This run uses the ASAP7 PDK with modified .lib files. The gates' delay, capacitance and power values were changed, so the results differ from those of the original ASAP7. The other PDK files (.lef, .gds, wire RC) are unchanged.

==> config.mk <==
export PLATFORM = asap7
export DESIGN_NAME = tft_uart_report
export DESIGN_NICKNAME = d
export VERILOG_FILES = /design/src/rtl/tft_uart_report.sv
export SDC_FILE = /design/constraint.sdc
export NUM_CORES = 1
export LEC_CHECK = 0
export BUFFER_PORTS_ARGS = -buffer_cell BUFx2_ASAP7_75t_R
export CAP_MARGIN = 20
export CORE_ASPECT_RATIO = 0.75
export CORE_MARGIN = 2.5
export CORE_UTILIZATION = 35
export CORNER = WC
export CTS_CLUSTER_DIAMETER = 30
export DETAILED_ROUTE_END_ITERATION = 10
export PLACE_DENSITY = 0.55
export SETUP_SLACK_MARGIN = 30.0
export SYNTH_ARGS = -nofsm -noshare
export SYNTH_HDL_FRONTEND = slang
export SYNTH_SLANG_ARGS = --single-unit
export WC_NLDM_LIB_FILES = /design/modified/asap7sc7p5t_AO_RVT_SS_nldm_211120.lib /design/modified/asap7sc7p5t_INVBUF_RVT_SS_nldm_220122.lib /design/modified/asap7sc7p5t_OA_RVT_SS_nldm_211120.lib /design/modified/asap7sc7p5t_SIMPLE_RVT_SS_nldm_211120.lib /design/modified/asap7sc7p5t_SEQ_RVT_SS_nldm_220123.lib
==> constraint.sdc <==
# times in ps, capacitances in fF
create_clock -name clk -period 2590 [get_ports clk]
set_clock_uncertainty 20 [all_clocks]
set_input_delay 129.5 -clock clk [delete_from_list [all_inputs] [get_ports clk]]
set_output_delay 129.5 -clock clk [all_outputs]
set_load 1 [all_outputs]
==> src/rtl/tft_uart_report.sv <==
// tft_uart_report: transmit-side frame formatter for the TFT UART protocol.
// Builds "TFT_R:o,dddd\r\n" status reports and "TFT_D:lllll\r\n" dumps
// (binary words followed by DONE/FAIL) and feeds them to a byte serializer
// over a valid/ready handshake. All outputs are registered: each output is
// loaded from a function of the next state, so the byte for the next
// position is already on tx_data in the cycle after a transfer.
module tft_uart_report #(
  parameter int unsigned TIMEOUT_W = 24
) (
  input  logic        clk,
  input  logic        nrst,
  input  logic        rpt_req,
  input  logic [3:0]  rpt_opcode,
  input  logic [15:0] rpt_data,
  input  logic        dump_req,
  input  logic [19:0] dump_len,
  input  logic [15:0] dump_word,
  input  logic        dump_word_valid,
  output logic        dump_word_ready,
  output logic [7:0]  tx_data,
  output logic        tx_valid,
  input  logic        tx_ready,
  output logic        busy,
  output logic        done,
  output logic        err
);

  typedef enum logic [3:0] {
    S_IDLE    = 4'd0,
    S_HDR     = 4'd1,
    S_R_OP    = 4'd2,
    S_R_COMMA = 4'd3,
    S_R_DATA  = 4'd4,
    S_D_LEN   = 4'd5,
    S_CRLF    = 4'd6,
    S_D_FETCH = 4'd7,
    S_D_HI    = 4'd8,
    S_D_LO    = 4'd9,
    S_TAIL    = 4'd10
  } state_t;

  // Uppercase ASCII hex digit for one nibble.
  function automatic logic [7:0] hex_char(input logic [3:0] n);
    logic [7:0] c;
    if (n < 4'd10) begin
      c = 8'h30 + {4'h0, n};
    end else begin
      c = 8'h37 + {4'h0, n};
    end
    return c;
  endfunction

  // Byte that belongs on the wire for a given frame position.
  function automatic logic [7:0] frame_byte(
    input state_t      st,
    input logic [2:0]  ix,
    input logic        dmp,
    input logic        fl,
    input logic [3:0]  op,
    input logic [15:0] dat,
    input logic [19:0] len,
    input logic [15:0] wd
  );
    logic [7:0] b;
    b = 8'h00;
    case (st)
      S_HDR: begin
        case (ix)
          3'd0:    b = 8'h54;                 // T
          3'd1:    b = 8'h46;                 // F
          3'd2:    b = 8'h54;                 // T
          3'd3:    b = 8'h5F;                 // _
          3'd4:    b = dmp ? 8'h44 : 8'h52;   // D or R
          3'd5:    b = 8'h3A;                 // :
          default: b = 8'h00;
        endcase
      end
      S_R_OP:    b = hex_char(op);
      S_R_COMMA: b = 8'h2C;
      S_R_DATA: begin
        case (ix)
          3'd0:    b = hex_char(dat[15:12]);
          3'd1:    b = hex_char(dat[11:8]);
          3'd2:    b = hex_char(dat[7:4]);
          3'd3:    b = hex_char(dat[3:0]);
          default: b = 8'h00;
        endcase
      end
      S_D_LEN: begin
        case (ix)
          3'd0:    b = hex_char(len[19:16]);
          3'd1:    b = hex_char(len[15:12]);
          3'd2:    b = hex_char(len[11:8]);
          3'd3:    b = hex_char(len[7:4]);
          3'd4:    b = hex_char(len[3:0]);
          default: b = 8'h00;
        endcase
      end
      S_CRLF: b = (ix == 3'd0) ? 8'h0D : 8'h0A;
      S_D_HI: b = wd[15:8];
      S_D_LO: b = wd[7:0];
      S_TAIL: begin
        case (ix)
          3'd0:    b = fl ? 8'h46 : 8'h44;    // F / D
          3'd1:    b = fl ? 8'h41 : 8'h4F;    // A / O
          3'd2:    b = fl ? 8'h49 : 8'h4E;    // I / N
          3'd3:    b = fl ? 8'h4C : 8'h45;    // L / E
          3'd4:    b = 8'h0D;
          3'd5:    b = 8'h0A;
          default: b = 8'h00;
        endcase
      end
      default: b = 8'h00;
    endcase
    return b;
  endfunction

  state_t                 state, state_n;
  logic [2:0]             idx, idx_n;
  logic [3:0]             op_q, op_n;
  logic [15:0]            data_q, data_n;
  logic [19:0]            len_q, len_n;
  logic [19:0]            remain, remain_n;
  logic [15:0]            word_q, word_n;
  logic                   is_dump, dump_n;
  logic                   fail, fail_n;
  logic [TIMEOUT_W-1:0]   timer, timer_n;
  logic [7:0]             tx_data_n;
  logic                   tx_valid_n;
  logic                   ready_n;
  logic                   busy_n;
  logic                   done_n;
  logic                   err_n;
  logic                   xfer;

  assign xfer = tx_valid & tx_ready;

  // Next-state, frame bookkeeping and next registered outputs.
  always_comb begin
    state_n  = state;
    idx_n    = idx;
    op_n     = op_q;
    data_n   = data_q;
    len_n    = len_q;
    remain_n = remain;
    word_n   = word_q;
    dump_n   = is_dump;
    fail_n   = fail;
    timer_n  = {TIMEOUT_W{1'b0}};
    done_n   = 1'b0;
    err_n    = 1'b0;

    case (state)
      S_IDLE: begin
        if (rpt_req) begin
          state_n = S_HDR;
          idx_n   = 3'd0;
          dump_n  = 1'b0;
          fail_n  = 1'b0;
          op_n    = rpt_opcode;
          data_n  = rpt_data;
        end else if (dump_req) begin
          state_n  = S_HDR;
          idx_n    = 3'd0;
          dump_n   = 1'b1;
          fail_n   = 1'b0;
          len_n    = dump_len;
          remain_n = dump_len;
        end else begin
          state_n = S_IDLE;
        end
      end
      S_HDR: begin
        if (xfer && (idx == 3'd5)) begin
          state_n = is_dump ? S_D_LEN : S_R_OP;
          idx_n   = 3'd0;
        end else if (xfer) begin
          idx_n = idx + 3'd1;
        end else begin
          idx_n = idx;
        end
      end
      S_R_OP: begin
        if (xfer) begin
          state_n = S_R_COMMA;
        end else begin
          state_n = S_R_OP;
        end
      end
      S_R_COMMA: begin
        if (xfer) begin
          state_n = S_R_DATA;
          idx_n   = 3'd0;
        end else begin
          state_n = S_R_COMMA;
        end
      end
      S_R_DATA: begin
        if (xfer && (idx == 3'd3)) begin
          state_n = S_CRLF;
          idx_n   = 3'd0;
        end else if (xfer) begin
          idx_n = idx + 3'd1;
        end else begin
          idx_n = idx;
        end
      end
      S_D_LEN: begin
        if (xfer && (idx == 3'd4)) begin
          state_n = S_CRLF;
          idx_n   = 3'd0;
        end else if (xfer) begin
          idx_n = idx + 3'd1;
        end else begin
          idx_n = idx;
        end
      end
      S_CRLF: begin
        if (xfer && (idx == 3'd1)) begin
          // Report frames end here; dumps move on to the payload.
          state_n = is_dump ? S_D_FETCH : S_IDLE;
          done_n  = ~is_dump;
          idx_n   = 3'd0;
        end else if (xfer) begin
          idx_n = idx + 3'd1;
        end else begin
          idx_n = idx;
        end
      end
      S_D_FETCH: begin
        // ready is high throughout this state, so valid alone means capture.
        if (dump_word_valid) begin
          word_n  = dump_word;
          state_n = S_D_HI;
        end else if (timer[TIMEOUT_W-1]) begin
          state_n = S_TAIL;
          fail_n  = 1'b1;
          idx_n   = 3'd0;
        end else begin
          timer_n = timer + {{(TIMEOUT_W-1){1'b0}}, 1'b1};
        end
      end
      S_D_HI: begin
        if (xfer) begin
          state_n = S_D_LO;
        end else begin
          state_n = S_D_HI;
        end
      end
      S_D_LO: begin
        // Exit test is on the count before decrement so it never wraps.
        if (xfer && (remain == 20'd0)) begin
          state_n = S_TAIL;
          fail_n  = 1'b0;
          idx_n   = 3'd0;
        end else if (xfer) begin
          remain_n = remain - 20'd1;
          state_n  = S_D_FETCH;
        end else begin
          state_n = S_D_LO;
        end
      end
      S_TAIL: begin
        if (xfer && (idx == 3'd5)) begin
          state_n = S_IDLE;
          done_n  = ~fail;
          err_n   = fail;
          idx_n   = 3'd0;
        end else if (xfer) begin
          idx_n = idx + 3'd1;
        end else begin
          idx_n = idx;
        end
      end
      default: begin
        state_n = S_IDLE;
        idx_n   = 3'd0;
      end
    endcase

    busy_n     = (state_n != S_IDLE);
    ready_n    = (state_n == S_D_FETCH);
    tx_valid_n = (state_n != S_IDLE) && (state_n != S_D_FETCH);
    if (tx_valid_n) begin
      tx_data_n = frame_byte(state_n, idx_n, dump_n, fail_n, op_n, data_n,
                             len_n, word_n);
    end else begin
      tx_data_n = 8'h00;
    end
  end

  // State, frame context and registered outputs; async clear truncates any frame.
  always_ff @(posedge clk or negedge nrst) begin
    if (!nrst) begin
      state           <= S_IDLE;
      idx             <= 3'd0;
      op_q            <= 4'h0;
      data_q          <= 16'h0000;
      len_q           <= 20'h00000;
      remain          <= 20'h00000;
      word_q          <= 16'h0000;
      is_dump         <= 1'b0;
      fail            <= 1'b0;
      timer           <= {TIMEOUT_W{1'b0}};
      tx_data         <= 8'h00;
      tx_valid        <= 1'b0;
      dump_word_ready <= 1'b0;
      busy            <= 1'b0;
      done            <= 1'b0;
      err             <= 1'b0;
    end else begin
      state           <= state_n;
      idx             <= idx_n;
      op_q            <= op_n;
      data_q          <= data_n;
      len_q           <= len_n;
      remain          <= remain_n;
      word_q          <= word_n;
      is_dump         <= dump_n;
      fail            <= fail_n;
      timer           <= timer_n;
      tx_data         <= tx_data_n;
      tx_valid        <= tx_valid_n;
      dump_word_ready <= ready_n;
      busy            <= busy_n;
      done            <= done_n;
      err             <= err_n;
    end
  end

endmodule

==> asap7_excerpts/config.mk <==
# Some lines of asap7/config.mk
# The design's config.mk overrides what is set with ?=.
export DONT_USE_CELLS          = *x1p*_ASAP7* *xp*_ASAP7*
export DONT_USE_CELLS          += SDF* ICG*
export PLACE_DENSITY ?= 0.60
export MIN_ROUTING_LAYER       ?= M2
export MIN_CLK_ROUTING_LAYER   ?= M4
export MAX_ROUTING_LAYER       ?= M7
==> asap7_excerpts/tech.lef <==
# Some lines of asap7/lef/asap7_tech_1x_201209.lef
LAYER M1
  TYPE ROUTING ;
  DIRECTION VERTICAL ;
  PITCH 0.036 ;
  WIDTH 0.018 ;
END M1
LAYER M2
  TYPE ROUTING ;
  DIRECTION HORIZONTAL ;
  WIDTH 0.018 ;
  PITCH 0.045 0.036 ;
END M2
LAYER M3
  TYPE ROUTING ;
  DIRECTION VERTICAL ;
  PITCH 0.036 ;
  WIDTH 0.018 ;
END M3
LAYER M4
  TYPE ROUTING ;
  DIRECTION HORIZONTAL ;
  PITCH 0.048 ;
  WIDTH 0.024 ;
END M4
LAYER M5
  TYPE ROUTING ;
  DIRECTION VERTICAL ;
  PITCH 0.048 ;
  WIDTH 0.024 ;
END M5
LAYER M6
  TYPE ROUTING ;
  DIRECTION HORIZONTAL ;
  PITCH 0.064 ;
  WIDTH 0.032 ;
END M6
LAYER M7
  TYPE ROUTING ;
  DIRECTION VERTICAL ;
  PITCH 0.064 ;
  WIDTH 0.032 ;
  TYPE ROUTING ;
  DIRECTION VERTICAL ;
END M7
# Some lines of asap7/lef/asap7sc7p5t_28_R_1x_220121a.lef
SITE asap7sc7p5t
  CLASS CORE ;
  SIZE 0.054 BY 0.270 ;
END asap7sc7p5t
==> asap7_excerpts/setRC.tcl <==
# Some lines of asap7/setRC.tcl
# Resistance in kohm and capacitance in fF, per um of wire. Final timing uses extracted values instead.
set_layer_rc -layer M2 -resistance 4.62311E-02 -capacitance 1.84542E-01
set_layer_rc -layer M3 -resistance 3.63251E-02 -capacitance 1.53955E-01
set_layer_rc -layer M4 -resistance 2.03083E-02 -capacitance 1.89434E-01
set_layer_rc -layer M5 -resistance 1.93005E-02 -capacitance 1.71593E-01
set_layer_rc -layer M6 -resistance 1.18619E-02 -capacitance 1.76146E-01
set_layer_rc -layer M7 -resistance 1.25311E-02 -capacitance 1.47030E-01
set_wire_rc -signal -resistance 3.23151E-02 -capacitance 1.73323E-01
set_wire_rc -clock -resistance 5.13971E-02 -capacitance 1.44549E-01
==> asap7_excerpts/modified/cells.lib <==
/* modified .lib: these are not the original PDK's values */
/* An excerpt, not the whole library; the values are the modified ones that the flow read. It holds,
   for a selection of cell families, the type with the most total area after synthesis of the first
   run. Some cells of the worst setup path after layout of the first run are included. Delay tables
   are given for some arcs of that path, cut to the rows and columns near its slews and loads. Of an
   arc's conditions, only those that set its delay on the path are kept. Further tables are
   examples, with their first few index points only. Units and nominal conditions, the same in each
   file, are given once. Everything else is left out. */
/* /design/modified/asap7sc7p5t_AO_RVT_SS_nldm_211120.lib (modified) */
library (asap7sc7p5t_AO_RVT_SS_nldm_211120) {
  delay_model : table_lookup;
  capacitive_load_unit (1,ff);
  leakage_power_unit : "1pW";
  time_unit : "1ps";
  voltage_unit : "1V";
  nom_voltage : 0.63;
  lu_table_template (delay_template_7x7_x1) {
    variable_1 : input_net_transition;
    variable_2 : total_output_net_capacitance;
  }
  cell (AO21x1_ASAP7_75t_R) {
    area : 0.08748;
    leakage_power () {
      value : 1084.99;
    }
    pin (Y) {
      direction : output;
      function : "(A1 * A2) + (B)";
      max_capacitance : 46.08;
    }
    pin (A1) {
      direction : input;
      capacitance : 0.411605;
    }
    pin (A2) {
      direction : input;
      capacitance : 0.422602;
    }
    pin (B) {
      direction : input;
      capacitance : 0.423313;
    }
  }
  cell (AOI211x1_ASAP7_75t_R) {
    area : 0.17496;
    pin (Y) {
      direction : output;
      function : "(!A1 * !B * !C) + (!A2 * !B * !C)";
      max_capacitance : 46.08;
      timing () {
        related_pin : "C";
        timing_sense : negative_unate;
        timing_type : combinational;
        when : "(!A1 * A2 * !B)";
        cell_rise (delay_template_7x7_x1) {
          index_1 ("40, 80, 160, 320");
          index_2 ("0.72, 1.44, 2.88");
          values ( \
            "28.6779, 36.8958, 51.6004", \
            "35.5026, 46.0311, 63.0765", \
            "43.8011, 57.0046, 79.6315", \
            "53.2386, 70.4986, 99.9416" \
          );
        }
      }
    }
    pin (A1) {
      direction : input;
      capacitance : 0.608585;
    }
    pin (A2) {
      direction : input;
      capacitance : 0.67429;
    }
    pin (B) {
      direction : input;
      capacitance : 0.656093;
    }
    pin (C) {
      direction : input;
      capacitance : 0.723527;
    }
  }
}
/* /design/modified/asap7sc7p5t_INVBUF_RVT_SS_nldm_220122.lib (modified) */
library (asap7sc7p5t_INVBUF_RVT_SS_nldm_211120) {
  lu_table_template (delay_template_7x7_x1) {
    variable_1 : input_net_transition;
    variable_2 : total_output_net_capacitance;
  }
  power_lut_template (power_template_7x7_x1) {
    variable_1 : input_transition_time;
    variable_2 : total_output_net_capacitance;
  }
  cell (BUFx2_ASAP7_75t_R) {
    area : 0.0729;
    leakage_power () {
      value : 1263.55;
    }
    pin (Y) {
      direction : output;
      function : "A";
      max_capacitance : 92.16;
      timing () {
        related_pin : "A";
        timing_sense : positive_unate;
        timing_type : combinational;
        cell_fall (delay_template_7x7_x1) {
          index_1 ("20, 40");
          index_2 ("23.04, 46.08");
          values ( \
            "97.829, 159.879", \
            "105.367, 167.375" \
          );
        }
      }
      internal_power () {
        related_pin : "A";
        rise_power (power_template_7x7_x1) {
          index_1 ("5, 10");
          index_2 ("1.44, 2.88, 5.76");
          values ( \
            "0.108178, 0.113105, 0.116961", \
            "0.106682, 0.111445, 0.115342" \
          );
        }
      }
    }
    pin (A) {
      direction : input;
      capacitance : 0.541955;
    }
  }
  cell (INVx1_ASAP7_75t_R) {
    area : 0.04374;
    leakage_power () {
      value : 403.08;
    }
    pin (Y) {
      direction : output;
      function : "!A";
      max_capacitance : 46.08;
      timing () {
        related_pin : "A";
        timing_sense : negative_unate;
        timing_type : combinational;
        cell_fall (delay_template_7x7_x1) {
          index_1 ("80, 160, 320");
          index_2 ("2.88, 5.76, 11.52");
          values ( \
            "42.2667, 58.8902, 85.7844", \
            "57.6887, 81.2853, 115.003", \
            "79.0016, 111.966, 159.7" \
          );
        }
      }
    }
    pin (A) {
      direction : input;
      capacitance : 0.590341;
    }
  }
}
/* /design/modified/asap7sc7p5t_OA_RVT_SS_nldm_211120.lib (modified) */
library (asap7sc7p5t_OA_RVT_SS_nldm_211120) {
  lu_table_template (delay_template_7x7_x1) {
    variable_1 : input_net_transition;
    variable_2 : total_output_net_capacitance;
  }
  power_lut_template (power_template_7x7_x1) {
    variable_1 : input_transition_time;
    variable_2 : total_output_net_capacitance;
  }
  cell (OA21x2_ASAP7_75t_R) {
    area : 0.10206;
    leakage_power () {
      value : 1372.62;
    }
    pin (Y) {
      direction : output;
      function : "(A1 * B) + (A2 * B)";
      max_capacitance : 92.16;
      timing () {
        related_pin : "A1";
        timing_sense : positive_unate;
        timing_type : combinational;
        cell_rise (delay_template_7x7_x1) {
          index_1 ("5, 10");
          index_2 ("1.44, 2.88");
          values ( \
            "22.044, 26.2796", \
            "23.1617, 27.4032" \
          );
        }
      }
      internal_power () {
        related_pin : "B";
        when : "(!A1 * A2)";
        rise_power (power_template_7x7_x1) {
          index_1 ("5, 10, 20");
          index_2 ("1.44, 2.88, 5.76");
          values ( \
            "0.0770862, 0.0804726, 0.0836276", \
            "0.0760077, 0.0792747, 0.0824841", \
            "0.074186, 0.0771445, 0.0803494" \
          );
        }
      }
    }
    pin (A1) {
      direction : input;
      capacitance : 0.400144;
    }
    pin (A2) {
      direction : input;
      capacitance : 0.423481;
    }
    pin (B) {
      direction : input;
      capacitance : 0.414654;
    }
  }
}
/* /design/modified/asap7sc7p5t_SIMPLE_RVT_SS_nldm_211120.lib (modified) */
library (asap7sc7p5t_SIMPLE_RVT_SS_nldm_211120) {
  lu_table_template (delay_template_7x7_x1) {
    variable_1 : input_net_transition;
    variable_2 : total_output_net_capacitance;
  }
  cell (AND3x1_ASAP7_75t_R) {
    area : 0.08748;
    leakage_power () {
      value : 1417.33;
    }
    pin (Y) {
      direction : output;
      function : "(A * B * C)";
      max_capacitance : 46.08;
      timing () {
        related_pin : "C";
        timing_sense : positive_unate;
        timing_type : combinational;
        cell_fall (delay_template_7x7_x1) {
          index_1 ("10, 20, 40, 80, 160");
          index_2 ("0.72, 1.44, 2.88");
          values ( \
            "18.8932, 22.1082, 27.9285", \
            "21.7707, 24.9808, 30.816", \
            "26.9283, 30.1628, 36.0109", \
            "33.9901, 37.4381, 43.4518", \
            "43.246, 46.9273, 53.177" \
          );
        }
      }
    }
    pin (A) {
      direction : input;
      capacitance : 0.460881;
    }
    pin (B) {
      direction : input;
      capacitance : 0.429352;
    }
    pin (C) {
      direction : input;
      capacitance : 0.428688;
    }
  }
  cell (NAND2x1_ASAP7_75t_R) {
    area : 0.08748;
    leakage_power () {
      value : 652.736;
    }
    pin (Y) {
      direction : output;
      function : "(!A) + (!B)";
      max_capacitance : 46.08;
      timing () {
        related_pin : "A";
        timing_sense : negative_unate;
        timing_type : combinational;
        cell_rise (delay_template_7x7_x1) {
          index_1 ("5, 10, 20");
          index_2 ("0.72, 1.44");
          values ( \
            "19.0212, 25.0526", \
            "21.1105, 27.1937", \
            "25.606, 31.6522" \
          );
        }
      }
    }
    pin (A) {
      direction : input;
      capacitance : 0.73067;
    }
    pin (B) {
      direction : input;
      capacitance : 0.730311;
    }
  }
  cell (NOR2x1_ASAP7_75t_R) {
    area : 0.08748;
    leakage_power () {
      value : 1541.88;
    }
    pin (Y) {
      direction : output;
      function : "(!A * !B)";
      max_capacitance : 46.08;
    }
    pin (A) {
      direction : input;
      capacitance : 0.949607;
    }
    pin (B) {
      direction : input;
      capacitance : 0.965211;
    }
  }
  cell (NOR3x1_ASAP7_75t_R) {
    area : 0.16038;
    pin (Y) {
      direction : output;
      function : "(!A * !B * !C)";
      max_capacitance : 46.08;
      timing () {
        related_pin : "A";
        timing_sense : negative_unate;
        timing_type : combinational;
        cell_fall (delay_template_7x7_x1) {
          index_1 ("80, 160");
          index_2 ("1.44, 2.88, 5.76, 11.52");
          values ( \
            "48.3313, 62.2355, 83.5633, 119.025", \
            "66.5635, 85.9319, 114.742, 158.898" \
          );
        }
      }
    }
    pin (A) {
      direction : input;
      capacitance : 1.24902;
    }
    pin (B) {
      direction : input;
      capacitance : 1.21074;
    }
    pin (C) {
      direction : input;
      capacitance : 1.16517;
    }
  }
  cell (OR3x1_ASAP7_75t_R) {
    area : 0.08748;
    leakage_power () {
      value : 769.114;
    }
    pin (Y) {
      direction : output;
      function : "(A) + (B) + (C)";
      max_capacitance : 46.08;
    }
    pin (A) {
      direction : input;
      capacitance : 0.42836;
    }
    pin (B) {
      direction : input;
      capacitance : 0.398504;
    }
    pin (C) {
      direction : input;
      capacitance : 0.398911;
    }
  }
  cell (OR5x1_ASAP7_75t_R) {
    area : 0.11664;
    pin (Y) {
      direction : output;
      function : "(A) + (B) + (C) + (D) + (E)";
      max_capacitance : 46.08;
      timing () {
        related_pin : "B";
        timing_sense : positive_unate;
        timing_type : combinational;
        cell_fall (delay_template_7x7_x1) {
          index_1 ("5, 10, 20");
          index_2 ("0.72, 1.44, 2.88");
          values ( \
            "82.359, 91.5765, 106.094", \
            "83.6168, 92.7863, 107.371", \
            "85.911, 95.1025, 109.632" \
          );
        }
      }
    }
    pin (A) {
      direction : input;
      capacitance : 0.376785;
    }
    pin (B) {
      direction : input;
      capacitance : 0.339096;
    }
    pin (C) {
      direction : input;
      capacitance : 0.337891;
    }
    pin (D) {
      direction : input;
      capacitance : 0.33889;
    }
    pin (E) {
      direction : input;
      capacitance : 0.367903;
    }
  }
  cell (TIEHIx1_ASAP7_75t_R) {
    area : 0.04374;
    leakage_power () {
      value : 1.30908;
    }
    pin (H) {
      direction : output;
      function : "1";
    }
  }
  cell (XNOR2x2_ASAP7_75t_R) {
    area : 0.16038;
    leakage_power () {
      value : 2459.97;
    }
    pin (Y) {
      direction : output;
      function : "(A * B) + (!A * !B)";
      max_capacitance : 92.16;
      timing () {
        related_pin : "A";
        timing_sense : positive_unate;
        timing_type : combinational;
        when : "B";
        cell_rise (delay_template_7x7_x1) {
          index_1 ("5, 10, 20");
          index_2 ("1.44, 2.88, 5.76");
          values ( \
            "31.9036, 37.7915, 47.9646", \
            "33.2277, 39.1176, 49.2917", \
            "35.8372, 41.7163, 51.8936" \
          );
        }
      }
    }
    pin (A) {
      direction : input;
      capacitance : 0.766862;
    }
    pin (B) {
      direction : input;
      capacitance : 0.729972;
    }
  }
}
/* /design/modified/asap7sc7p5t_SEQ_RVT_SS_nldm_220123.lib (modified) */
library (asap7sc7p5t_SEQ_RVT_SS_nldm_220123) {
  lu_table_template (delay_template_7x7) {
    variable_1 : input_net_transition;
    variable_2 : total_output_net_capacitance;
  }
  power_lut_template (passive_power_template_7x1) {
    variable_1 : input_transition_time;
  }
  cell (DFFASRHQNx1_ASAP7_75t_R) {
    area : 0.37908;
    leakage_power () {
      value : 2482.72;
    }
    pin (QN) {
      direction : output;
      function : "IQN";
      max_capacitance : 46.08;
      timing () {
        related_pin : "CLK";
        timing_sense : non_unate;
        timing_type : rising_edge;
        cell_rise (delay_template_7x7) {
          index_1 ("20, 40");
          index_2 ("2.88, 5.76, 11.52, 23.04");
          values ( \
            "117.996, 143.657, 188.268, 273.655", \
            "125.953, 151.623, 196.305, 281.791" \
          );
        }
      }
    }
    pin (CLK) {
      direction : input;
      capacitance : 0.468701;
      internal_power () {
        when : "(!D * !RESETN * !SETN * !QN)";
        rise_power (passive_power_template_7x1) {
          index_1 ("5, 10, 20");
          values ( \
            "0.178305, 0.176985, 0.174893" \
          );
        }
      }
    }
    pin (D) {
      direction : input;
      capacitance : 0.570036;
    }
    pin (RESETN) {
      direction : input;
      capacitance : 0.760347;
    }
    pin (SETN) {
      direction : input;
      capacitance : 1.10852;
    }
    ff (IQN,IQNN) {
      clear : "!SETN";
      clocked_on : "CLK";
      next_state : "!D";
      preset : "!RESETN";
    }
  }
}
Results with the modified .lib:
# The excerpt's cells in the synthesized netlist of the first run
[synth_cells_by_type] lib_cell="DFFASRHQNx1" n=122 total_area_um2=46.248
[synth_cells_by_type] lib_cell="OA21x2" n=68 total_area_um2=6.940
[synth_cells_by_type] lib_cell="BUFx2" n=93 total_area_um2=6.780
[synth_cells_by_type] lib_cell="AND3x1" n=71 total_area_um2=6.211
[synth_cells_by_type] lib_cell="NAND2x1" n=63 total_area_um2=5.511
[synth_cells_by_type] lib_cell="AO21x1" n=52 total_area_um2=4.549
[synth_cells_by_type] lib_cell="INVx1" n=92 total_area_um2=4.024
[synth_cells_by_type] lib_cell="XNOR2x2" n=18 total_area_um2=2.887
[synth_cells_by_type] lib_cell="OR3x1" n=31 total_area_um2=2.712
[synth_cells_by_type] lib_cell="NOR2x1" n=24 total_area_um2=2.100
[synth_cells_by_type] lib_cell="OR5x1" n=8 total_area_um2=0.933
[synth_cells_by_type] lib_cell="NOR3x1" n=4 total_area_um2=0.642
[synth_cells_by_type] lib_cell="AOI211x1" n=2 total_area_um2=0.350
[synth_cells_by_type] lib_cell="TIEHIx1" n=1 total_area_um2=0.044
[synth_cells_by_type] lib_cell="other types (21)" n=256 total_area_um2=29.845
[synth_cells_by_type] lib_cell="total" n=905 total_area_um2=119.775

# Cell delays on the worst setup path of the routed design of the first run
# With extracted wires. A load is pins plus wire; the timer also models wire resistance, so a delay can differ from the table's value at that load.
[layout_path_start] path_type="register to register" launch_clock_arrival_ps=130.5
[layout_path_arcs] lib_cell="DFFASRHQNx1" arc="CLK to QN" edge_in_out="rise to rise" wire_delay_in_ps=0.0 in_slew_ps=22.8 load_fF=11.09 arc_delay_ps=184.4
[layout_path_arcs] lib_cell="INVx1" arc="A to Y" edge_in_out="rise to fall" wire_delay_in_ps=3.1 in_slew_ps=208.5 load_fF=4.91 arc_delay_ps=82.6
[layout_path_arcs] lib_cell="OR4x1" arc="B to Y" edge_in_out="fall to fall" wire_delay_in_ps=0.3 in_slew_ps=98.8 load_fF=0.60 arc_delay_ps=90.6
[layout_path_arcs] lib_cell="BUFx2" arc="A to Y" edge_in_out="fall to fall" wire_delay_in_ps=0.0 in_slew_ps=30.7 load_fF=23.52 arc_delay_ps=92.6
[layout_path_arcs] lib_cell="AOI211x1" arc="C to Y" edge_in_out="fall to rise" wire_delay_in_ps=8.2 in_slew_ps=156.8 load_fF=2.34 arc_delay_ps=70.5
[layout_path_arcs] lib_cell="OR4x1" arc="D to Y" edge_in_out="rise to rise" wire_delay_in_ps=0.2 in_slew_ps=99.8 load_fF=6.98 arc_delay_ps=111.1
[layout_path_arcs] lib_cell="NOR3x1" arc="A to Y" edge_in_out="rise to fall" wire_delay_in_ps=1.8 in_slew_ps=142.5 load_fF=5.16 arc_delay_ps=101.8
[layout_path_arcs] lib_cell="AND3x1" arc="C to Y" edge_in_out="fall to fall" wire_delay_in_ps=0.7 in_slew_ps=111.4 load_fF=1.94 arc_delay_ps=43.2
[layout_path_arcs] lib_cell="AND3x1" arc="C to Y" edge_in_out="fall to fall" wire_delay_in_ps=0.1 in_slew_ps=21.5 load_fF=0.45 arc_delay_ps=21.0
[layout_path_arcs] lib_cell="OR5x1" arc="B to Y" edge_in_out="fall to fall" wire_delay_in_ps=0.0 in_slew_ps=9.7 load_fF=0.50 arc_delay_ps=80.7
[layout_path_arcs] lib_cell="OR4x1" arc="C to Y" edge_in_out="fall to fall" wire_delay_in_ps=0.0 in_slew_ps=30.0 load_fF=0.77 arc_delay_ps=79.1
[layout_path_end] arrival_time_ps=1102.6 required_time_ps=2685.2 slack_ps=1582.6

Results with the modified .lib:
==> out/qor.txt, run 1 <==
Async S/R FF share, synth -> 100.0%
# hold bufs at CTS -> 13
Initial Util -> 35.95%
Worst r2r src -> state[2]
Final Cycle Share -> 38.90%
Mean routed wirelength per cell -> 2.424 um
Antenna cells -> 0
Post_cts resized -> 0
RSZ-0062 raised after global routing -> no
Worst hold stages -> 2
PwrDens -> 1708 mW/mm^2
Largest net degree at the start of global routing -> 65
Crit path max-delay cell type -> DFFASRHQNx1
Die H -> 21.02 um
Post-synth cell types -> 35
Synth cell count leaders -> DFFASRHQNx1 (122), BUFx2 (93), INVx1 (92)
Ys flop type -> DFFASRHQNx1
Area of the multi-input gates -> 62.62 um^2
WP data required -> 2685 ps
Antenna Nets Post-Route -> 0
Final Max Slew Viols -> 0
Avg Cell Area, Syn -> 0.1323 um^2
Sink Count -> 122
Crit start category -> flop
CTS Buffer Depth -> 2
Hold crit path type -> in2reg
R2R Setup Slk -> 1583 ps
Worst skew pair latency -> 133 ps
Filler instances -> 1705
Least-Margin Pin Slew -> 250.7 ps
Share of cells above drive strength 1 -> 29.19%
Clk root buf -> BUFx8
Reg area -> 46.25 um^2
First-pass GRT wire length -> 4369 um
Leak -> 970.5 nW
I/O Buffers -> 74
CP Cell Sequence -> INVx1 > OR4x1 > BUFx2 > AOI211x1 > OR4x1 > NOR3x1 > AND3x1 > AND3x1 > OR5x1 > OR4x1
WP depth -> 10
Cell area after layout -> 137.9 um^2
Final setup vio count -> 0
Area leader, netlist -> DFFASRHQNx1
Worst setup margin -> 1583 ps
Period minus WS final -> 1007 ps
Drc violations -> 0
Status -> complete, no violations
Max H-tree Level -> 4
Seq/Total Area, Yosys -> 38.61%
Slew HR -> 21.65%
Crit path largest cell delay -> 184 ps
Critical Path Fanout Max -> 34
Number of top-level pins -> 75
Crit path DAT -> 1103 ps
Worst hold slack -> 4.670 ps
Max Clock Freq -> 992.6 MHz
Total Power -> 0.0002356 W
First-iteration detailed-routing DRC count -> 279
Reg2Reg Depth -> 10
Total track usage -> 6.152%
Placed inst area -> 127.7 um^2
Hpwl dp -> 2134 um
VDD IR-drop max -> 0.6495 mV
DRT Wirelength -> 2856 um
Gp weighted congestion -> 0.5703
Max Cap Violations -> 0
Synthesized area -> 119.8 um^2
CP Launch Point -> state[2]
Mapped Cells -> 905
CTS tree -> done
Syn-to-layout area delta -> 15.13%
Setup repair bufs after CTS -> 0
Setup total negative slack -> 0 ps
Synth warn -> 1
Core Rows -> 58
Leading post-synthesis cells by cell area -> DFFASRHQNx1 (39%), OA21x2 (5.8%), BUFx2 (5.7%)
Final net count -> 1111
Num CTS Buffers -> 17
Via count -> 9029
Clk pin slew, worst setup/hold paths -> 23 ps
Final Hold Fails -> 0
DIE WIDTH -> 26.36 um
Delay-heaviest family, CP -> simple AND/OR/NAND/NOR gates
Core Footprint -> 333.2 um^2
Top-area cell type share of the netlist area -> 38.61%
Crit-path most repeated cell -> OR4x1
Drt pass-1 iters -> 4
Die area -> 554.1 um^2
CP Buf/Inv Count -> 2
GR Overflow Total -> 0
Worst hold start -> dump_word[3]
Worst slack, placed -> 1604 ps
Drt via density -> 7.665
Yosys reg bits -> 122
Most frequent cell after synthesis -> DFFASRHQNx1
Critical path endpoint category -> flop
Vias in the first global route -> 7822
WS Path Type -> reg2reg
-- power by group --
| part | internal (W) | switching (W) |
|---|---|---|
| Combinational | 0.0000450 | 0.0000609 |
| Clock | 0.0000400 | 0.0000249 |
| Sequential | 0.0000537 | 0.0000101 |
| Total | 0.000139 | 0.0000959 |
-- cell families after synthesis --
| family | after synthesis | synth area share, % |
|---|---|---|
| DFF | 122 | 38.61 |
| buffers and inverters | 186 | 9.069 |
| AOI/OAI and AO/OA | 254 | 24.56 |
| other | 1 | 0.03652 |
| and+or+nand+nor | 320 | 24.77 |
| xor gates and xnor gates | 22 | 2.946 |
-- sequential cells by signal, summed over array words and instances (netlist names) --
name             cells
busy                 1
data_q              16
done                 1
dump_word_ready      1
err                  1
fail                 1
idx                  3
is_dump              1
len_q               20
op_q                 4
remain              20
state                4
timer               24
tx_data              8
tx_valid             1
word_q              16
-- through the flow --
stage	util, %	std cells
3_3_place_gp	38.32	1130
5_1_grt	41.39	1178
2_1_floorplan	-	1026
4_1_cts	41.32	1175
3_5_place_dp	38.32	1130
6_report	41.39	1178
-- placed cells by master, fill, tap and decap left out, drive strengths merged, types with 2 or more instances in the layout --
cell type	n
CKINVDC	3
XNOR2	18
OAI21	33
XOR2	4
INV	99
AOI22	12
NAND3	4
OR3	31
AOI211	2
NOR2	24
OR5	8
BUF	120
OA211	9
AND4	26
TIEHI	122
AO221	7
AO22	8
AOI21	17
AO31	3
OA21	68
AND5	9
AO33	4
NOR3	4
OAI22	5
AO21	52
AND2	42
OA31	6
OR2	23
AND3	71
AO211	2
NAND2	63
DFFASRHQN	122
AO32	25
OR4	15
-- worst paths after layout --
check                             endpoint
min in group asynchronous       data_q[10]
worst min-delay path             word_q[3]
worst max-delay path            tx_data[3]
max in group asynchronous         timer[0]
worst max register to register  tx_data[3]
worst min register to register   data_q[2]
-- layer usage --
| metal | GRT usage, % | wire length, um |
|---|---|---|
| M7 | 0 | 0 |
| M6 | 0 | 0 |
| M5 | 1.962 | 102 |
| M4 | 1.679 | 230 |
| M3 | 10.65 | 1247 |
| M2 | 15.90 | 1276 |
-- layout make-up --
class                   instances  share of cell area, %
multi-input cells             596                  45.41
flip-flops and latches        122                  33.54
clock buffers                  23                  5.413
repair buffers                 97                  5.213
tie cells                     122                  3.870
inverters                      93                  2.960
well taps                     116                  2.453
clock inverters                 9                  1.142
No activity file was read; power rests on OpenSTA's default activity.
==> inputs of run 2 (changes only) <==
==> constraint.sdc (replaced) <==
# times in ps, capacitances in fF
create_clock -name clk -period 963 [get_ports clk]
set_clock_uncertainty 20 [all_clocks]
set_input_delay 48.15 -clock clk [delete_from_list [all_inputs] [get_ports clk]]
set_output_delay 48.15 -clock clk [all_outputs]
set_load 1 [all_outputs]
Results with the modified .lib:
==> run 2 against run 1 <==
Against the previous run:
- first-iteration DRC count is 14% lower
- flip-flop and latch count stayed put
- core utilization is 3.2 points higher
- combinational power grew to 2.9 times the previous value
- clock power grew to 2.6 times the previous value
- register-to-register slack worse by 1500 ps
- critical path type unchanged
- largest power group unchanged
==> out/qor.txt, run 2 (synthesis results as in run 1) <==
Final Non-Filler Cells -> 1328
Drc violations -> 0
Leak -> 1074 nW
First-pass GRT wire length -> 4515 um
WS Path Type -> reg2reg
I/O Buffers -> 74
Share of cells above drive strength 1 -> 37.95%
First-iteration detailed-routing DRC count -> 241
Critical path endpoint category -> flop
Max Cap Violations -> 0
Final Max Slew Viols -> 0
Core Rows -> 58
Antenna cells -> 0
GR Overflow Total -> 0
Hold crit path type -> in2reg
Mean routed wirelength per cell -> 2.199 um
WP data required -> 1035 ps
CTS tree -> done
RSZ-0062 raised after global routing -> no
Least-Margin Pin Slew -> 238.1 ps
CTS Buffer Depth -> 2
Total track usage -> 6.275%
Regs by FF count -> timer x24, len_q x20, remain x20
Max reg flops -> 24
DIE WIDTH -> 26.36 um
Largest net degree at the start of global routing -> 68
M4 Wirelength -> 228 um
Most flops, register -> timer
Clk pin slew, worst setup/hold paths -> 21 ps
Drt via density -> 7.151
Cell area after layout -> 148.6 um^2
Most common cell after layout, fill and taps aside -> BUFx2
Drt pass-1 iters -> 3
VDD IR-drop max -> 1.793 mV
Placed inst area -> 128.4 um^2
Core Footprint -> 333.2 um^2
Max H-tree Level -> 4
Number of top-level pins -> 75
Final Hold Fails -> 0
Setup total negative slack -> 0 ps
Worst hold slack -> 4.773 ps
Final net count -> 1261
Final Cycle Share -> 94.33%
Placed cell count -> 1138
Critical Path Fanout Max -> 5
Sink Count -> 122
Vias in the first global route -> 8308
M3 WL post-DR -> 1297 um
Gp weighted congestion -> 0.5474
Period minus WS final -> 908.4 ps
Initial Util -> 35.95%
Antenna Nets Post-Route -> 0
Crit start category -> flop
Num CTS Buffers -> 17
Max Clock Freq -> 1101 MHz
Most frequent cells in the layout -> BUFx2 (243), DFFASRHQNx1 (122), TIEHIx1 (122), INVx1 (92), AND3x1 (71)
DRT Wirelength -> 2920 um
PwrDens -> 4380 mW/mm^2
Worst skew pair latency -> 133 ps
Die H -> 21.02 um
Hpwl dp -> 2124 um
Wl on M2 -> 1313 um
Die area -> 554.1 um^2
Via count -> 9497
Syn-to-layout area delta -> 24.03%
Clk root buf -> BUFx8
Crit path DAT -> 981 ps
Status -> complete, no violations
Filler instances -> 1730
Final setup vio count -> 0
Slew HR -> 25.58%
-- run 2: per-stage QoR --
step	utilization, %	setup slack, ps	total power [W]
floorplan	-	59.52	0.0004316
global placement	38.53	57.95	0.0004569
detailed placement	38.53	51.09	0.0004566
CTS	44.57	40.30	0.0006510
global route	44.59	31.33	0.0006795
finish	44.59	54.59	0.0006507
-- run 2: critical path: stages, from the launching register on --
cell         delay (ps)
DFFASRHQNx1         122
OR5x1               112
OR4x1               106
OR5x1               121
OR3x1                81
OR3x1                70
OR4x1                93
OR2x2                67
XOR2x2               53
AND2x2               22
-- run 2: final timing paths --
path	from	to	slack (ps)	cells past startpoint
setup / recovery	timer[1]	timer[22]	55	9
hold / removal	dump_len[12]	len_q[12]	5	5
setup reg to reg	timer[1]	timer[22]	55	9
hold reg to reg	timer[9]	timer[9]	79	2
max in group asynchronous	nrst	timer[18]	820	5
min in group asynchronous	nrst	data_q[10]	7	5
-- run 2: cell type report --
type,count,area [um^2],area share [%]
clock buffer,25,7.655,5.153
clock inverter,7,0.8894,0.5987
inverter,93,4.082,2.748
multi-input combinational,596,62.62,42.15
sequential,122,46.25,31.13
tap,116,3.383,2.277
tie,122,5.336,3.592
timing repair buffer,247,18.34,12.35
-- run 2: layer usage --
| layer | vias up | share of wire (%) | track usage [%] |
|---|---|---|---|
| M2 | 5309 | 45 | 16.19 |
| M7 | - | 0 | 0 |
| M1 | 3628 | - | - |
| M6 | 0 | 0 | 0 |
| M4 | 75 | 7.8 | 1.741 |
| M3 | 483 | 44 | 11.07 |
| M5 | 2 | 2.7 | 1.731 |
-- run 2: timing repair --
| action | in CTS | in global routing |
|---|---|---|
| endpoints found under the hold margin | 137 | 0 |
| endpoints found under the setup margin | 0 | 1 |
| setup buffers | 0 | 1 |
| hold buffers | 157 | 0 |
-- run 2: where the power goes --
group / internal [W] / leakage, nW / switching [W]
Sequential: 0.000144 / 183 / 0.0000270
Clock: 0.000109 / 119 / 0.0000638
Combinational: 0.000135 / 772 / 0.000171
==> inputs of run 3 (changes only) <==
--- a/config.mk
+++ b/config.mk
@@ -5,6 +5,7 @@
 export SDC_FILE = /design/constraint.sdc
 export NUM_CORES = 1
 export LEC_CHECK = 0
+export ABC_AREA = 1
 export BUFFER_PORTS_ARGS = -buffer_cell BUFx2_ASAP7_75t_R
 export CAP_MARGIN = 20
 export CORE_ASPECT_RATIO = 0.75
Results with the modified .lib:
==> run 3 against run 2 <==
Against the previous run:
- sequential power decreased by 10%
- largest power group unchanged
- largest cell class unchanged
- die area rose by 4.8%
- core utilization down 1.2 points
==> out/qor.txt, run 3 <==
Sink Count -> 122
Ys flop type -> DFFASRHQNx1
Most frequent cells in the layout -> BUFx2 (242), INVx1 (177), DFFASRHQNx1 (122), TIEHIx1 (122), AND3x1 (102)
Most flops, register -> timer
DIE WIDTH -> 27.00 um
Synth warn -> 1
Worst setup margin -> 225.5 ps
R2R Setup Slk -> 225 ps
Max H-tree Level -> 4
Status -> complete, no violations
Num CTS Buffers -> 17
Post-synth cell types -> 39
Initial Util -> 35.78%
# hold bufs at CTS -> 168
Setup total negative slack -> 0 ps
WS Path Type -> reg2reg
Worst skew pair latency -> 133 ps
Synthesized area -> 127.1 um^2
Most common cell after layout, fill and taps aside -> BUFx2
Clk root buf -> BUFx8
Core Footprint -> 355.2 um^2
Period minus WS final -> 737.5 ps
Syn-to-layout area delta -> 21.28%
I/O Buffers -> 74
Drc violations -> 0
Core Rows -> 60
Max Cap Violations -> 0
Regs by FF count -> timer x24, len_q x20, remain x20
Antenna Nets Post-Route -> 0
Drt via density -> 6.641
Gp weighted congestion -> 0.5528
M4 Wirelength -> 266 um
Avg Cell Area, Syn -> 0.1234 um^2
RSZ-0062 raised after global routing -> no
Mapped Cells -> 1030
Leading post-synthesis cells by cell area -> DFFASRHQNx1 (36%), OAI21x1 (9.1%), AND3x1 (7.0%)
Final setup vio count -> 0
Worst slack, placed -> 257.1 ps
Share of cells above drive strength 1 -> 32.51%
Most frequent cell after synthesis -> INVx1
Core Util, Final -> 43.39%
Drt pass-1 iters -> 4
Final net count -> 1390
Hpwl dp -> 2325 um
Final Max Slew Viols -> 0
CTS Buffer Depth -> 2
Final Cycle Share -> 76.59%
Vias in the first global route -> 8663
CTS tree -> done
GR Overflow Total -> 0
Max reg flops -> 24
Critical path endpoint category -> flop
Total track usage -> 6.397%
Hold crit path type -> in2reg
Wl on M2 -> 1394 um
Max Clock Freq -> 1356 MHz
Setup repair bufs after CTS -> 0
Mean routed wirelength per cell -> 2.090 um
Crit start category -> flop
Area leader, netlist -> DFFASRHQNx1
Async S/R FF share, synth -> 100.0%
VDD IR-drop max -> 1.893 mV
Seq/Total Area, Yosys -> 36.39%
Slew HR -> 23.79%
Leak -> 1197 nW
Final Hold Fails -> 0
DRT Wirelength -> 3053 um
Least-Margin Pin Slew -> 243.9 ps
Die H -> 21.50 um
Yosys reg bits -> 122
Critical Path Fanout Max -> 23
PwrDens -> 3926 mW/mm^2
Antenna cells -> 0
Number of top-level pins -> 75
Largest net degree at the start of global routing -> 64
Via count -> 9703
First-pass GRT wire length -> 4707 um
Crit path DAT -> 809 ps
Synth cell count leaders -> INVx1 (177), DFFASRHQNx1 (122), AND3x1 (102)
Clk pin slew, worst setup/hold paths -> 22 ps
First-iteration detailed-routing DRC count -> 156
Filler instances -> 1907
WP data required -> 1034 ps
Top-area cell type share of the netlist area -> 36.39%
M3 WL post-DR -> 1287 um
Die area -> 580.6 um^2
Worst hold slack -> 6.154 ps
[run 3: cell types whose count changed after synthesis, moves of 30 or more]
cell     before  now
OA21x2       68   37
NOR2x1       24   71
OAI21x1      33   99
AND3x1       71  102
INVx1        92  177
BUFx2        93   63
AO21x1       52   82
[run 3: critical path, cell delays in order (launching register included)]
cell         delay (ps)
DFFASRHQNx1         137
AND2x2               47
AND3x1              123
INVx2                73
OA21x2               41
BUFx2                32
INVx1                28
OAI21x1              29
INVx2                21
AND3x1               31
AOI21x1              17
OAI21x1              17
OAI21x1              14
AND2x2               26
AND2x2               24
OAI21x1               7
[run 3: area by class of cell]
type,count,area [um^2],area share (%)
Clock buffer,26,7.130,4.626
Multi-Input combinational cell,631,64.82,42.06
Sequential cell,122,46.25,30.01
Timing Repair Buffer,244,18.01,11.68
Tap cell,120,3.499,2.270
Tie cell,122,5.336,3.462
Inverter,190,8.573,5.562
Clock inverter,6,0.5103,0.3311
[run 3: worst paths after layout]
path	cells past startpoint	start	endpoint
max	15	state[0]	tx_data[1]
min	5	dump_len[14]	remain[14]
max reg2reg	15	state[0]	tx_data[1]
min reg2reg	1	data_q[11]	data_q[11]
max in group asynchronous	5	nrst	done
min in group asynchronous	5	nrst	word_q[7]
[run 3: power by group]
part,internal [W],switching [W],total [W]
Clock,0.0000986,0.0000615,0.000160
Combinational,0.000111,0.000179,0.000291
Sequential,0.000133,0.0000204,0.000154
Total,0.000343,0.000261,0.000605
[run 3: stage by stage]
| stage | power (W) | area, um^2 | std cells |
|---|---|---|---|
| final | 0.0006052 | 154.1 | 1461 |
| after floorplan | 0.0004055 | 132.4 | 1151 |
| after detailed placement | 0.0004253 | 134.1 | 1261 |
| after CTS | 0.0006069 | 154.1 | 1461 |
| after global placement | 0.0004251 | 134.1 | 1261 |
| after global routing | 0.0006333 | 154.1 | 1461 |
[run 3: kinds of logic after synthesis]
group                     count (synthesis)  synth area share [%]
and+or+nand+nor                         335                 24.80
AOI/OAI and AO/OA                       284                 24.69
buffers and inverters                   276                 12.56
DFF                                     122                 36.39
xor gates and xnor gates                 12                 1.514
other                                     1               0.03442
[run 3: metal layers]
layer / track usage, % / up-vias / share of wire, %
M5: 1.921 / 0 / 3.4
M4: 2.113 / 72 / 8.7
M7: 0 / - / 0
M6: 0 / 0 / 0
M3: 10.84 / 469 / 42
M1: - / 3765 / -
M2: 16.61 / 5397 / 46
